--- src/rtl/pc_sequencer_pkg.sv ---
// rtl/pc_sequencer_pkg.sv - shared state encoding and constants for the PC sequencer
package pc_sequencer_pkg;

    localparam logic [1:0] RUN  = 2'd0;
    localparam logic [1:0] WAIT = 2'd1;
    localparam logic [1:0] HALT = 2'd2;

    typedef enum logic [1:0] {
        S_RUN  = RUN,
        S_WAIT = WAIT,
        S_HALT = HALT
    } state_t;

    localparam logic [15:0] RESET_PC_DEFAULT = 16'h0000;
    localparam int          FLUSH_CNT_W      = 3;

endpackage

--- src/rtl/pc_flush_counter.sv ---
// rtl/pc_flush_counter.sv - post-redirect flush down-counter with nonzero flag
//
// Ports:
//   clk, rst_n : clock and synchronous active-low reset
//   load       : redirect accepted this cycle; reload with LOAD_VALUE
//   active     : counter nonzero (drives the squash output)
module pc_flush_counter
    import pc_sequencer_pkg::*;
#(
    parameter logic [FLUSH_CNT_W-1:0] LOAD_VALUE = 3'd1
) (
    input  logic clk,
    input  logic rst_n,
    input  logic load,
    output logic active
);

    logic [FLUSH_CNT_W-1:0] count;

    // Load has priority so a redirect during an active flush restarts it.
    always_ff @(posedge clk) begin
        if (!rst_n) begin
            count <= '0;
        end else if (load) begin
            count <= LOAD_VALUE;
        end else if (count != '0) begin
            count <= count - 1'b1;
        end
    end

    assign active = (count != '0);

endmodule

--- src/rtl/pc_sequencer.sv ---
// rtl/pc_sequencer.sv - architectural PC register and fetch sequencing FSM
//
// Ports:
//   clk, rst_n      : clock and synchronous active-low reset
//   pc_o            : current fetch PC (imem address, PC computation unit input)
//   fetch_req_o     : fetch request, low only when halted
//   imem_ready_i    : instruction at pc_o returned this cycle
//   pc_next_i       : PC+2 or PC-relative target from the PC computation unit
//   branch_taken_i  : PC-relative branch taken
//   br_reg_i        : register-indirect branch, target on br_target_i
//   br_target_i     : register-indirect branch target
//   stall_i         : hazard hold request
//   halt_i          : HLT decoded at pc_o
//   flush_o         : squash younger instructions after a redirect
//   halted_o        : processor halted
//   cyc_cnt_o       : saturating cycle count since reset
module pc_sequencer
    import pc_sequencer_pkg::*;
#(
    parameter logic [15:0] RESET_PC     = RESET_PC_DEFAULT,
    parameter int          FLUSH_CYCLES = 1
) (
    input  logic        clk,
    input  logic        rst_n,
    output logic [15:0] pc_o,
    output logic        fetch_req_o,
    input  logic        imem_ready_i,
    input  logic [15:0] pc_next_i,
    input  logic        branch_taken_i,
    input  logic        br_reg_i,
    input  logic [15:0] br_target_i,
    input  logic        stall_i,
    input  logic        halt_i,
    output logic        flush_o,
    output logic        halted_o,
    output logic [15:0] cyc_cnt_o
);

    state_t      state, state_nxt;
    logic [15:0] pc_nxt;
    logic        redirect;
    logic        flushing;

    pc_flush_counter #(
        .LOAD_VALUE (FLUSH_CNT_W'(FLUSH_CYCLES))
    ) u_flush (
        .clk    (clk),
        .rst_n  (rst_n),
        .load   (redirect),
        .active (flushing)
    );

    assign flush_o     = flushing;
    assign fetch_req_o = (state != S_HALT);

    // Decision priority: halt (unless squashed by a flush), BR, taken
    // branch, hold, sequential advance. Redirects ignore stall and imem wait.
    always_comb begin
        state_nxt = state;
        pc_nxt    = pc_o;
        redirect  = 1'b0;
        if (state != S_HALT) begin
            if (halt_i && !flushing) begin
                state_nxt = S_HALT;
            end else if (br_reg_i) begin
                pc_nxt    = br_target_i;
                redirect  = 1'b1;
                state_nxt = S_RUN;
            end else if (branch_taken_i) begin
                pc_nxt    = pc_next_i;
                redirect  = 1'b1;
                state_nxt = S_RUN;
            end else if (stall_i || !imem_ready_i) begin
                state_nxt = imem_ready_i ? S_RUN : S_WAIT;
            end else begin
                pc_nxt    = pc_next_i;
                state_nxt = S_RUN;
            end
        end
    end

    always_ff @(posedge clk) begin
        if (!rst_n) begin
            state     <= S_RUN;
            pc_o      <= RESET_PC;
            halted_o  <= 1'b0;
            cyc_cnt_o <= '0;
        end else begin
            state    <= state_nxt;
            pc_o     <= pc_nxt;
            halted_o <= (state_nxt == S_HALT);
            if (state != S_HALT && cyc_cnt_o != 16'hFFFF) begin
                cyc_cnt_o <= cyc_cnt_o + 16'd1;
            end
        end
    end

endmodule
--- config.mk ---
export PLATFORM = asap7
export DESIGN_NAME = pc_sequencer
export DESIGN_NICKNAME = d
export VERILOG_FILES = /design/src/rtl/pc_sequencer_pkg.sv /design/src/rtl/pc_flush_counter.sv /design/src/rtl/pc_sequencer.sv
export SDC_FILE = /design/constraint.sdc
export NUM_CORES = 1
export LEC_CHECK = 0
export BUFFER_PORTS_ARGS = -buffer_cell BUFx2_ASAP7_75t_R
export CAP_MARGIN = 20
export CORE_UTILIZATION = 35
export CORNER = BC
export CTS_CLUSTER_DIAMETER = 20
export DETAILED_ROUTE_END_ITERATION = 7
export GPL_TIMING_DRIVEN = 0
export MAX_ROUTING_LAYER = M5
export PLACE_DENSITY = 0.64
export SYNTH_ARGS = -nofsm -noshare
export SYNTH_HDL_FRONTEND = slang
export SYNTH_SLANG_ARGS = --single-unit
export TNS_END_PERCENT = 5
--- constraint.sdc ---
# times in ps, capacitances in fF
create_clock -name clk -period 270 [get_ports clk]
set_clock_uncertainty 5 [all_clocks]
set_input_delay 13.5 -clock clk [delete_from_list [all_inputs] [get_ports clk]]
set_output_delay 13.5 -clock clk [all_outputs]
set_load 0.5 [all_outputs]
==> results of run 1 <==
-- synthesized netlist by cell type --
| cell type | count |
|---|---|
| INVx1 | 39 |
| DFFHQNx1 | 37 |
| AND2x2 | 28 |
| AO21x1 | 22 |
| NAND2x1 | 22 |
| OA211x2 | 19 |
| NOR2x1 | 9 |
| BUFx2 | 8 |
| AND3x1 | 6 |
| OAI21x1 | 6 |
| AND5x1 | 5 |
| XNOR2x2 | 5 |
| OR4x1 | 4 |
| OA21x2 | 3 |
| OR3x1 | 3 |
| OR4x2 | 3 |
| AOI21x1 | 2 |
| BUFx3 | 2 |
| OR2x4 | 2 |
| OR5x1 | 2 |
| AND4x1 | 1 |
| AO32x1 | 1 |
| AOI211x1 | 1 |
| BUFx6f | 1 |
| INVx2 | 1 |
| NAND2x2 | 1 |
| NOR3x1 | 1 |
| OR2x2 | 1 |
| OR3x2 | 1 |
-- worst min path at each step --
stage	to	start	slack, ps	cells after the start
after floorplan	cyc_cnt_o[0]$_SDFFE_PN0P_	rst_n	15	2
final	pc_o[13]$_SDFFE_PN0P_	pc_next_i[13]	2	3
after global routing	pc_o[13]$_SDFFE_PN0P_	pc_next_i[13]	0.04	3
after CTS	pc_o[6]$_SDFFE_PN0P_	pc_next_i[6]	0.1	3
after detailed placement	state[0]$_SDFF_PN0_	branch_taken_i	28	3
after global placement	state[0]$_SDFF_PN0_	branch_taken_i	28	3
-- repair_timing --
| item | CTS | global route |
|---|---|---|
| hold buffers | 7 | 10 |
| gates resized for setup | 0 | 0 |
| hold endpoints to repair | 7 | 10 |
-- cells by family after synthesis --
logic type      Yosys count
simple gates             89
compound gates           54
buf+inv                  51
flops                    37
xor+xnor                  5
-- critical path, stage by stage (launching register included) --
cell and delay, ps:
DFFHQNx1 55, OR4x1 42, OR3x1 35, NAND2x1 26, OA21x2 21, OA21x2 15
-- metal layers --
layer  wire [um]  track usage
M2           242       0.1339
M3           263       0.1109
M4            64      0.03403
M5            26      0.02126
M6             0            -
M7             0            -
-- final cells by class --
cell class,count,area share
multi-input combinational,148,0.3987
sequential,37,0.2901
timing repair buffer,89,0.1744
tap,64,0.05018
inverter,40,0.04743
buffer,11,0.02430
clock buffer,7,0.01490
-- sequential cells by signal, indices dropped and copies added (netlist names) --
register       cells
state              1
halted_o           1
cyc_cnt_o         16
u_flush.count      3
pc_o              16
-- power groups by stage --
| stage | Clock, mW | Sequential, mW | Combinational (mW) |
|---|---|---|---|
| after floorplan | 0 | 0.243 | 0.0676 |
| after global placement | 0 | 0.244 | 0.102 |
| after detailed placement | 0 | 0.244 | 0.102 |
| after CTS | 0.106 | 0.236 | 0.104 |
| after global routing | 0.112 | 0.237 | 0.112 |
| final | 0.104 | 0.236 | 0.106 |
-- stage by stage --
step	hold slack (ps)	setup slack (ps)	std cells	total power, mW	instance area [sq um]
detailed placement	28.38	63.27	372	0.3463	35.40
floorplan	14.70	74.64	236	0.3106	28.29
finish	1.791	63.06	396	0.4465	37.19
CTS	0.1034	64.06	386	0.4467	36.46
global route	0.03526	57.31	396	0.4613	37.19
global placement	28.40	60.22	372	0.3459	35.40
==> results.py, run 1 <==
metrics = {
    "status": {
        "status": "complete, no violations",
    },
    "global_routing": {
        "grt_pass1_vias": 2153,
        "grt.total_usage": 0.07933,
        "grt_max_degree": 11,
        "grt_pass1_wl_um": 974,
        "overflow": 0,
    },
    "worst_setup_path": {
        "critPathRequiredTime_ps": 296,
        "cp-startpoint": "cyc_cnt_o[8]$_SDFFE_PN0P_",
        "endpoint_kind": "flop",
        "crit_type": "reg -> reg",
        "rr_startpoint": "cyc_cnt_o[8]$_SDFFE_PN0P_",
        "worstRegToRegCells": 5,
        "r2r-end": "cyc_cnt_o[11]$_SDFFE_PN0P_",
        "arrival_ps": 233,
        "rrSetupSlack_ps": 63,
        "worstSetupStartpointType": "flop",
        "crit_path_end": "cyc_cnt_o[11]$_SDFFE_PN0P_",
        "cp_max_fo": 6,
    },
    "yosys": {
        "synth_top_cell_by_area": "DFFHQNx1",
        "synthXorXnorAreaFrac": 0.02835,
        "yosys.area_share.simple": 0.2954,
        "ys_seq_elements": 37,
        "synth_compound_area_frac": 0.2005,
        "synthAdderAreaFrac": 0,
        "synth_top_area_frac": 0.3814,
        "synth_warnings": 1,
        "avgSynthCellArea_sq_um": 0.1199,
        "ys_seq_area_frac": 0.3814,
        "synthCells": 236,
        "synth_comb_area_leader": "simple AND/OR/NAND/NOR gates",
        "ys_top_cells_by_area": "DFFHQNx1, AND2x2, OA211x2, AO21x1, NAND2x1",
        "synth_nets": 275,
        "synth.distinct_cells": 29,
        "syn-cell-area_sq_um": 28.29,
    },
    "timing": {
        "rsz0062_at_grt": "false",
        "hold_viol": 0,
        "slew_headroom": 0.8563,
        "setup_tns_ps": 0,
        "setup_viol": 0,
        "clock.fmax_mhz": 4832,
        "final_max_slew_viol_count": 0,
        "min_period_ps": 206.9,
        "tightest_slew_ps": 45.99,
        "fin_crit_sh": 0.7665,
    },
    "run": {
        "cap_viol_max_count": 0,
    },
    "drt": {
        "vias": 2271,
        "drc": 0,
        "drt-initial-drc-count": 83,
        "via_per_inst": 5.735,
        "dr.pass1.iters": 3,
        "wirelength_um": 596,
        "wl_per_cell_um": 1.505,
        "ant_nets": 0,
    },
    "place": {
        "gp_congestion": 0.5549,
        "portBuffers": 72,
        "dpl.hpwl_um": 473.4,
    },
    "power": {
        "combPwrFrac": 0.238,
        "pwr-share-seq": 0.529,
        "peakVddDrop_mv": 2.481,
        "clock_power_share": 0.234,
        "p_sw_uw": 121.3,
        "power.density_nw_per_um2": 12000,
        "power.internal_uw": 325.2,
        "switching_share": 0.2717,
        "p_leak_nw": 23.18,
    },
    "clock_tree": {
        "cts_tree": "built",
        "numCtsBuffers": 5,
        "clock_latency_ps": 38,
        "ctsLongestPathBuffers": 2,
        "h-tree-depth": 2,
        "ctsRootBufferMaster": "BUFx2",
        "cts_setup_buffers": 0,
        "cts.clk_slew.worst_paths_ps": 23,
        "cts_sinks": 37,
    },
    "cells_and_area": {
        "final_cell_mix": "BUFx2, INVx1, DFFHQNx1",
        "num-nets-final": 371,
        "multi_input_area_sq_um": 14.83,
        "drive_above_1_share": 0.5151,
        "post-route-util": 0.4831,
        "final_common_cell": "BUFx2",
        "antennaDiodeCount": 0,
        "area_growth_pct": 31.50,
        "nFillCells": 420,
        "seq_area_sq_um": 10.79,
    },
    "die": {
        "die_w_um": 10.99,
        "die-area_sq_um": 120.8,
        "io_pins": 74,
        "core_sq_um": 76.98,
        "initial_core_util": 0.3674,
        "core.rowCount": 32,
        "die_h_um": 10.99,
    },
    "hold_path": {
        "hp-class": "in -> reg",
    },
}
(Power assumes the default switching activity.)
==> inputs of run 2 (changes only) <==
Settings changed: ABC_AREA from default to 1, PLACE_DENSITY 0.64 to 0.65.
Clock period 270 ps to 170 ps, I/O delays scaled along.
==> run 2 against run 1 <==
The run now ends with setup timing unresolved; non-clock buffer count rose by 47; utilization rose by 2.5 points; register-to-register slack lost 68 ps; via count grew 19%; sequential power grew 61%; area after synthesis is 17% higher; worst setup slack worse by 68 ps; critical path type unchanged; largest cell class unchanged; largest power group unchanged.
==> results.py, run 2 <==
metrics = {
    "timing": {
        "final_max_slew_viol_count": 0,
        "clock.fmax_mhz": 5727,
        "setup_tns_ps": -33.67,
        "hold_viol": 0,
        "slew_headroom": 0.8403,
        "setup_ws_ps": -4.599,
        "setup_viol": 13,
        "tightest_slew_ps": 51.10,
        "fin_crit_sh": 1.027,
        "rsz0062_at_grt": "true",
        "min_period_ps": 174.6,
    },
    "yosys": {
        "avgSynthCellArea_sq_um": 0.1171,
        "ys_seq_elements": 37,
        "ys_seq_area_frac": 0.3256,
        "synth_top_cell_by_area": "DFFHQNx1",
        "synth_top_area_frac": 0.3256,
        "synth-main-ff-cell": "DFFHQNx1",
        "yosysMostFrequentCell": "INVx1",
        "synthCells": 283,
        "ys_top_cells_by_area": "DFFHQNx1, AOI21x1, NAND2x1, OA21x2, INVx1",
        "synth_common_cells": "INVx1, NAND2x1, DFFHQNx1",
        "syn-cell-area_sq_um": 33.14,
        "synth_warnings": 1,
        "synth.distinct_cells": 24,
        "synth_nets": 322,
        "async_flop_share": 0,
    },
    "die": {
        "die_h_um": 11.73,
        "die-area_sq_um": 137.6,
        "die_w_um": 11.73,
        "initial_core_util": 0.3628,
        "core.rowCount": 35,
        "io_pins": 74,
        "core_sq_um": 91.34,
    },
    "hold_path": {
        "hp-class": "in -> reg",
        "hold_path.startpoint": "rst_n",
    },
    "power": {
        "finalPower_uw": 845.7,
        "peakVddDrop_mv": 4.554,
        "power.density_nw_per_um2": 18230,
        "p_leak_nw": 29.21,
    },
    "worst_setup_path": {
        "max_stage_delay_ps": 44,
        "critPathRequiredTime_ps": 196,
        "cpMostUsedCell": "NAND2x2",
        "worstSetupStartpointType": "flop",
        "path_cells": "NOR2x1 -> NAND2x2 -> BUFx3 -> NOR2x2 -> NAND2x2 -> XOR2x2 -> NAND2x1 -> AOI21x1",
        "crit_type": "reg -> reg",
        "cp_max_fo": 3,
        "rr_startpoint": "cyc_cnt_o[5]$_SDFFE_PN0P_",
        "cp-startpoint": "cyc_cnt_o[5]$_SDFFE_PN0P_",
        "cpMaxStageDelayCell": "DFFHQNx1",
        "arrival_ps": 200,
        "endpoint_kind": "flop",
    },
    "place": {
        "dpl.hpwl_um": 525.1,
        "dp.cells": 424,
        "portBuffers": 71,
        "gp_congestion": 0.5558,
    },
    "clock_tree": {
        "h-tree-depth": 2,
        "ctsLongestPathBuffers": 2,
        "cts_tree": "built",
        "ctsRootBufferMaster": "BUFx2",
        "numCtsBuffers": 5,
        "cts.clk_slew.worst_paths_ps": 25,
        "clock_latency_ps": 39,
        "cts_sinks": 37,
    },
    "cells_and_area": {
        "drive_above_1_share": 0.5130,
        "antennaDiodeCount": 0,
        "post-route-util": 0.5079,
        "num-nets-final": 462,
        "area_growth_pct": 39.99,
        "final_cell_count_no_fill": 493,
        "final_common_cell": "BUFx2",
        "top_regs": "cyc_cnt_o x16, pc_o x16, u_flush.count x3",
        "final_cell_mix": "BUFx2, INVx1, NAND2x1",
    },
    "status": {
        "violations": "setup timing",
        "status": "finished, violations left",
    },
    "global_routing": {
        "overflow": 0,
        "grt_pass1_wl_um": 1169,
        "grt_max_degree": 11,
        "grt_pass1_vias": 2703,
        "grt.total_usage": 0.08563,
    },
    "drt": {
        "wirelength_um": 697,
        "via_per_inst": 5.501,
        "vias": 2712,
        "drc": 0,
        "dr.pass1.iters": 2,
        "drt-initial-drc-count": 13,
        "ant_nets": 0,
        "wl_per_cell_um": 1.414,
    },
    "run": {
        "cap_viol_max_count": 0,
    },
}
==> run 2: stage by stage <==
stage | area (sq um) | hold slack (ps) | setup WS, ps
finish | 46.39 | 1.466 | -4.599
global route | 46.39 | 1.279 | -10.09
CTS | 46.06 | 0.8844 | -5.088
detailed placement | 40.36 | 22.42 | -25.26
global placement | 40.36 | 21.97 | -25.10
floorplan | 33.14 | 9.338 | -14.13
==> run 2: cell type report <==
type	instances	area [sq um]
Multi-Input combinational cell	173	18.55
Inverter	59	2.610
Buffer	14	1.531
Clock buffer	7	0.5540
Sequential cell	37	10.85
Fill cell	485	44.95
Tap cell	70	2.041
Timing Repair Buffer	133	10.26
==> run 2: final timing paths <==
| check | endpoint | slack [ps] | cells past startpoint |
|---|---|---|---|
| worst min register to register | cyc_cnt_o[15]$_SDFFE_PN0P_ | 38 | 1 |
| worst min-delay path | state[0]$_SDFF_PN0_ | 1 | 4 |
| worst max-delay path | cyc_cnt_o[11]$_SDFFE_PN0P_ | -5 | 8 |
| worst max register to register | cyc_cnt_o[11]$_SDFFE_PN0P_ | -5 | 8 |
==> run 2: critical path: cells and delay by family (launching register included) <==
family                    cells  cell delay (ps)
xor gates and xnor gates      1               26
DFF                           1               44
AOI/OAI and AO/OA             1                8
buffers and inverters         1               17
and+or+nand+nor               5               64
==> run 2: power breakdown <==
group	leakage, nW	switching (mW)	total [mW]	internal (mW)
Sequential	6.20	0.0120	0.381	0.369
Combinational	22.7	0.138	0.295	0.157
Clock	0.348	0.109	0.171	0.0614
Total	29.2	0.259	0.846	0.587
==> run 2: cells by family (layout without fill, tap and decap cells) <==
family                 count (synthesis)  count (layout)  share of synthesized area
buffers and inverters                 73             213                     0.1219
AO/OA/AOI/OAI                         79              79                     0.2604
XOR/XNOR                               7               7                    0.03388
flip-flops                            37              37                     0.3256
AND/OR/NAND/NOR                       87              87                     0.2582
==> run 2: repair_timing <==
action / CTS / global route
cloned: 1 / 0
endpoints found under the hold margin: 24 / 0
gates resized for setup: 14 / 1
setup buffers: 21 / 3
endpoints found under the setup margin: 32 / 30
pin swaps: 13 / 20
hold buffers: 37 / 0
==> run 2: metal layers <==
| metal | GRT usage | routed length (um) | vias to the layer above |
|---|---|---|---|
| M1 | - | - | 1145 |
| M2 | 0.1388 | 284 | 1399 |
| M3 | 0.1291 | 321 | 136 |
| M4 | 0.03498 | 67 | 32 |
| M5 | 0.01826 | 23 | 0 |
| M6 | - | 0 | 0 |
| M7 | - | 0 | - |
==> inputs of run 3 (changes only) <==
Settings changed: ABC_AREA 1 to default, PLACE_DENSITY 0.65 to 0.66.
==> run 3 against run 2 <==
Largest cell class unchanged; the flow still finishes with violations (setup timing); maximum frequency fell by 5.1%; largest power group unchanged; critical endpoint is now cyc_cnt_o[12]$_SDFFE_PN0P_; utilization grew 1.1 points; register-to-register slack got worse by 9 ps; final cell count fell by 14%.
==> results.py, run 3 (same netlist as run 1, synthesis figures left out) <==
metrics = {
    "clock_tree": {
        "clock_latency_ps": 38,
        "h-tree-depth": 2,
        "ctsLongestPathBuffers": 2,
        "cts.clk_slew.worst_paths_ps": 27,
        "cts_tree": "built",
        "ctsRootBufferMaster": "BUFx2",
        "cts_sinks": 37,
        "numCtsBuffers": 5,
    },
    "hold_path": {
        "hp-class": "in -> reg",
    },
    "cells_and_area": {
        "final_cell_mix": "BUFx2, INVx1, DFFHQNx1",
        "top_regs": "cyc_cnt_o x16, pc_o x16, u_flush.count x3",
        "drive_above_1_share": 0.5655,
        "num-nets-final": 398,
        "antennaDiodeCount": 0,
        "area_growth_pct": 41.24,
        "final_common_cell": "BUFx2",
    },
    "timing": {
        "hold_viol": 0,
        "min_period_ps": 184.0,
        "rsz0062_at_grt": "true",
        "setup_ws_ps": -14.01,
        "tightest_slew_ps": 45.61,
        "clock.fmax_mhz": 5435,
        "fin_crit_sh": 1.082,
        "slew_headroom": 0.8575,
        "final_max_slew_viol_count": 0,
        "setup_viol": 32,
    },
    "place": {
        "post-place-ws_ps": -32.45,
        "portBuffers": 72,
        "gp_congestion": 0.5582,
        "dpl.hpwl_um": 474.1,
    },
    "die": {
        "die_w_um": 10.99,
        "core.rowCount": 32,
        "initial_core_util": 0.3674,
        "io_pins": 74,
        "die-area_sq_um": 120.8,
        "core_sq_um": 76.98,
        "die_h_um": 10.99,
    },
    "drt": {
        "dr.pass1.iters": 3,
        "drc": 0,
        "drt-initial-drc-count": 39,
        "via_per_inst": 5.560,
        "wl_per_cell_um": 1.527,
        "ant_nets": 0,
        "wirelength_um": 646,
        "vias": 2352,
    },
    "power": {
        "finalPower_uw": 755.2,
        "power.density_nw_per_um2": 18900,
        "peakVddDrop_mv": 4.376,
        "p_leak_nw": 27.08,
    },
    "run": {
        "cap_viol_max_count": 0,
    },
    "status": {
        "status": "finished, violations left",
        "violations": "setup timing",
    },
    "worst_setup_path": {
        "cp_max_fo": 6,
        "crit_type": "reg -> reg",
        "arrival_ps": 211,
        "critPathRequiredTime_ps": 197,
        "worstSetupStartpointType": "flop",
        "endpoint_kind": "flop",
    },
    "global_routing": {
        "grt_pass1_wl_um": 1065,
        "overflow": 0,
        "grt.total_usage": 0.08671,
        "grt_pass1_vias": 2379,
        "grt_max_degree": 12,
    },
}
[run 3: cell types whose count changed in the layout (fill, tap and decap cells not counted), sizes merged, moves of 16 or more]
cell / before / now
OA211: 0 / 19
AO21: 3 / 22
OA21: 34 / 3
BUF: 154 / 134
AOI21: 36 / 2
NOR2: 25 / 9
INV: 59 / 40
NAND2: 43 / 23
AND2: 6 / 28
[run 3: report_power, final]
group	total (mW)	internal [mW]	switching, mW
combinational	0.188	0.111	0.0774
clock	0.196	0.0869	0.109
sequential	0.372	0.357	0.0147
[run 3: path summary, 6_finish.rpt]
check                                                    from                            end  slack, ps  cells after the start
worst max-delay path                cyc_cnt_o[8]$_SDFFE_PN0P_     cyc_cnt_o[12]$_SDFFE_PN0P_        -14                      5
worst min-delay path                                   halt_i            halted_o$_SDFF_PN0_          4                      3
worst max register to register      cyc_cnt_o[8]$_SDFFE_PN0P_     cyc_cnt_o[12]$_SDFFE_PN0P_        -14                      5
worst min register to register  u_flush.count[2]$_SDFFE_PP0P_  u_flush.count[2]$_SDFFE_PP0P_         45                      2
[run 3: final cells by class]
type / instances / area (sq um)
Buffer: 10 / 0.8894
Clock buffer: 7 / 0.6707
Fill cell: 444 / 37.03
Inverter: 40 / 1.764
Multi-Input combinational cell: 148 / 15.03
Sequential cell: 37 / 10.80
Tap cell: 64 / 1.866
Timing Repair Buffer: 117 / 8.923
[run 3: through the flow]
stage	utilization	cells	area [sq um]	setup TNS, ps	hold slack [ps]
6_report	0.5189	423	39.95	-224.2	3.572
5_1_grt	0.5189	423	39.95	-379.2	3.213
4_1_cts	0.5138	419	39.56	-304.5	0.5773
3_5_place_dp	0.4610	372	35.49	-803.0	23.73
3_3_place_gp	0.4610	372	35.49	-784.7	23.48
2_1_floorplan	-	236	28.37	-518.3	9.700
[run 3: timing repair]
item                                    CTS  global route
endpoints found under the hold margin    19             1
hold buffers                             21             1
setup buffers                            19             4
gates resized for setup                   5             3
endpoints found under the setup margin   32            32
pin swaps                                14            18
[run 3: metal layers]
layer  wire length [um]  vias up  global-route usage
M3                  292      111              0.1276
M2                  277     1184              0.1495
M1                    -     1025                   -
M4                   54       32             0.03271
M5                   22        0             0.01578
M6                    0        0                   -
M7                    0        -                   -
[run 3: critical path, stage by stage, from the launching register on]
cell and delay, ps:
DFFHQNx2 48, OR4x1 33, OR3x2 34, AND5x1 23
XNOR2x2 20, AND2x2 14
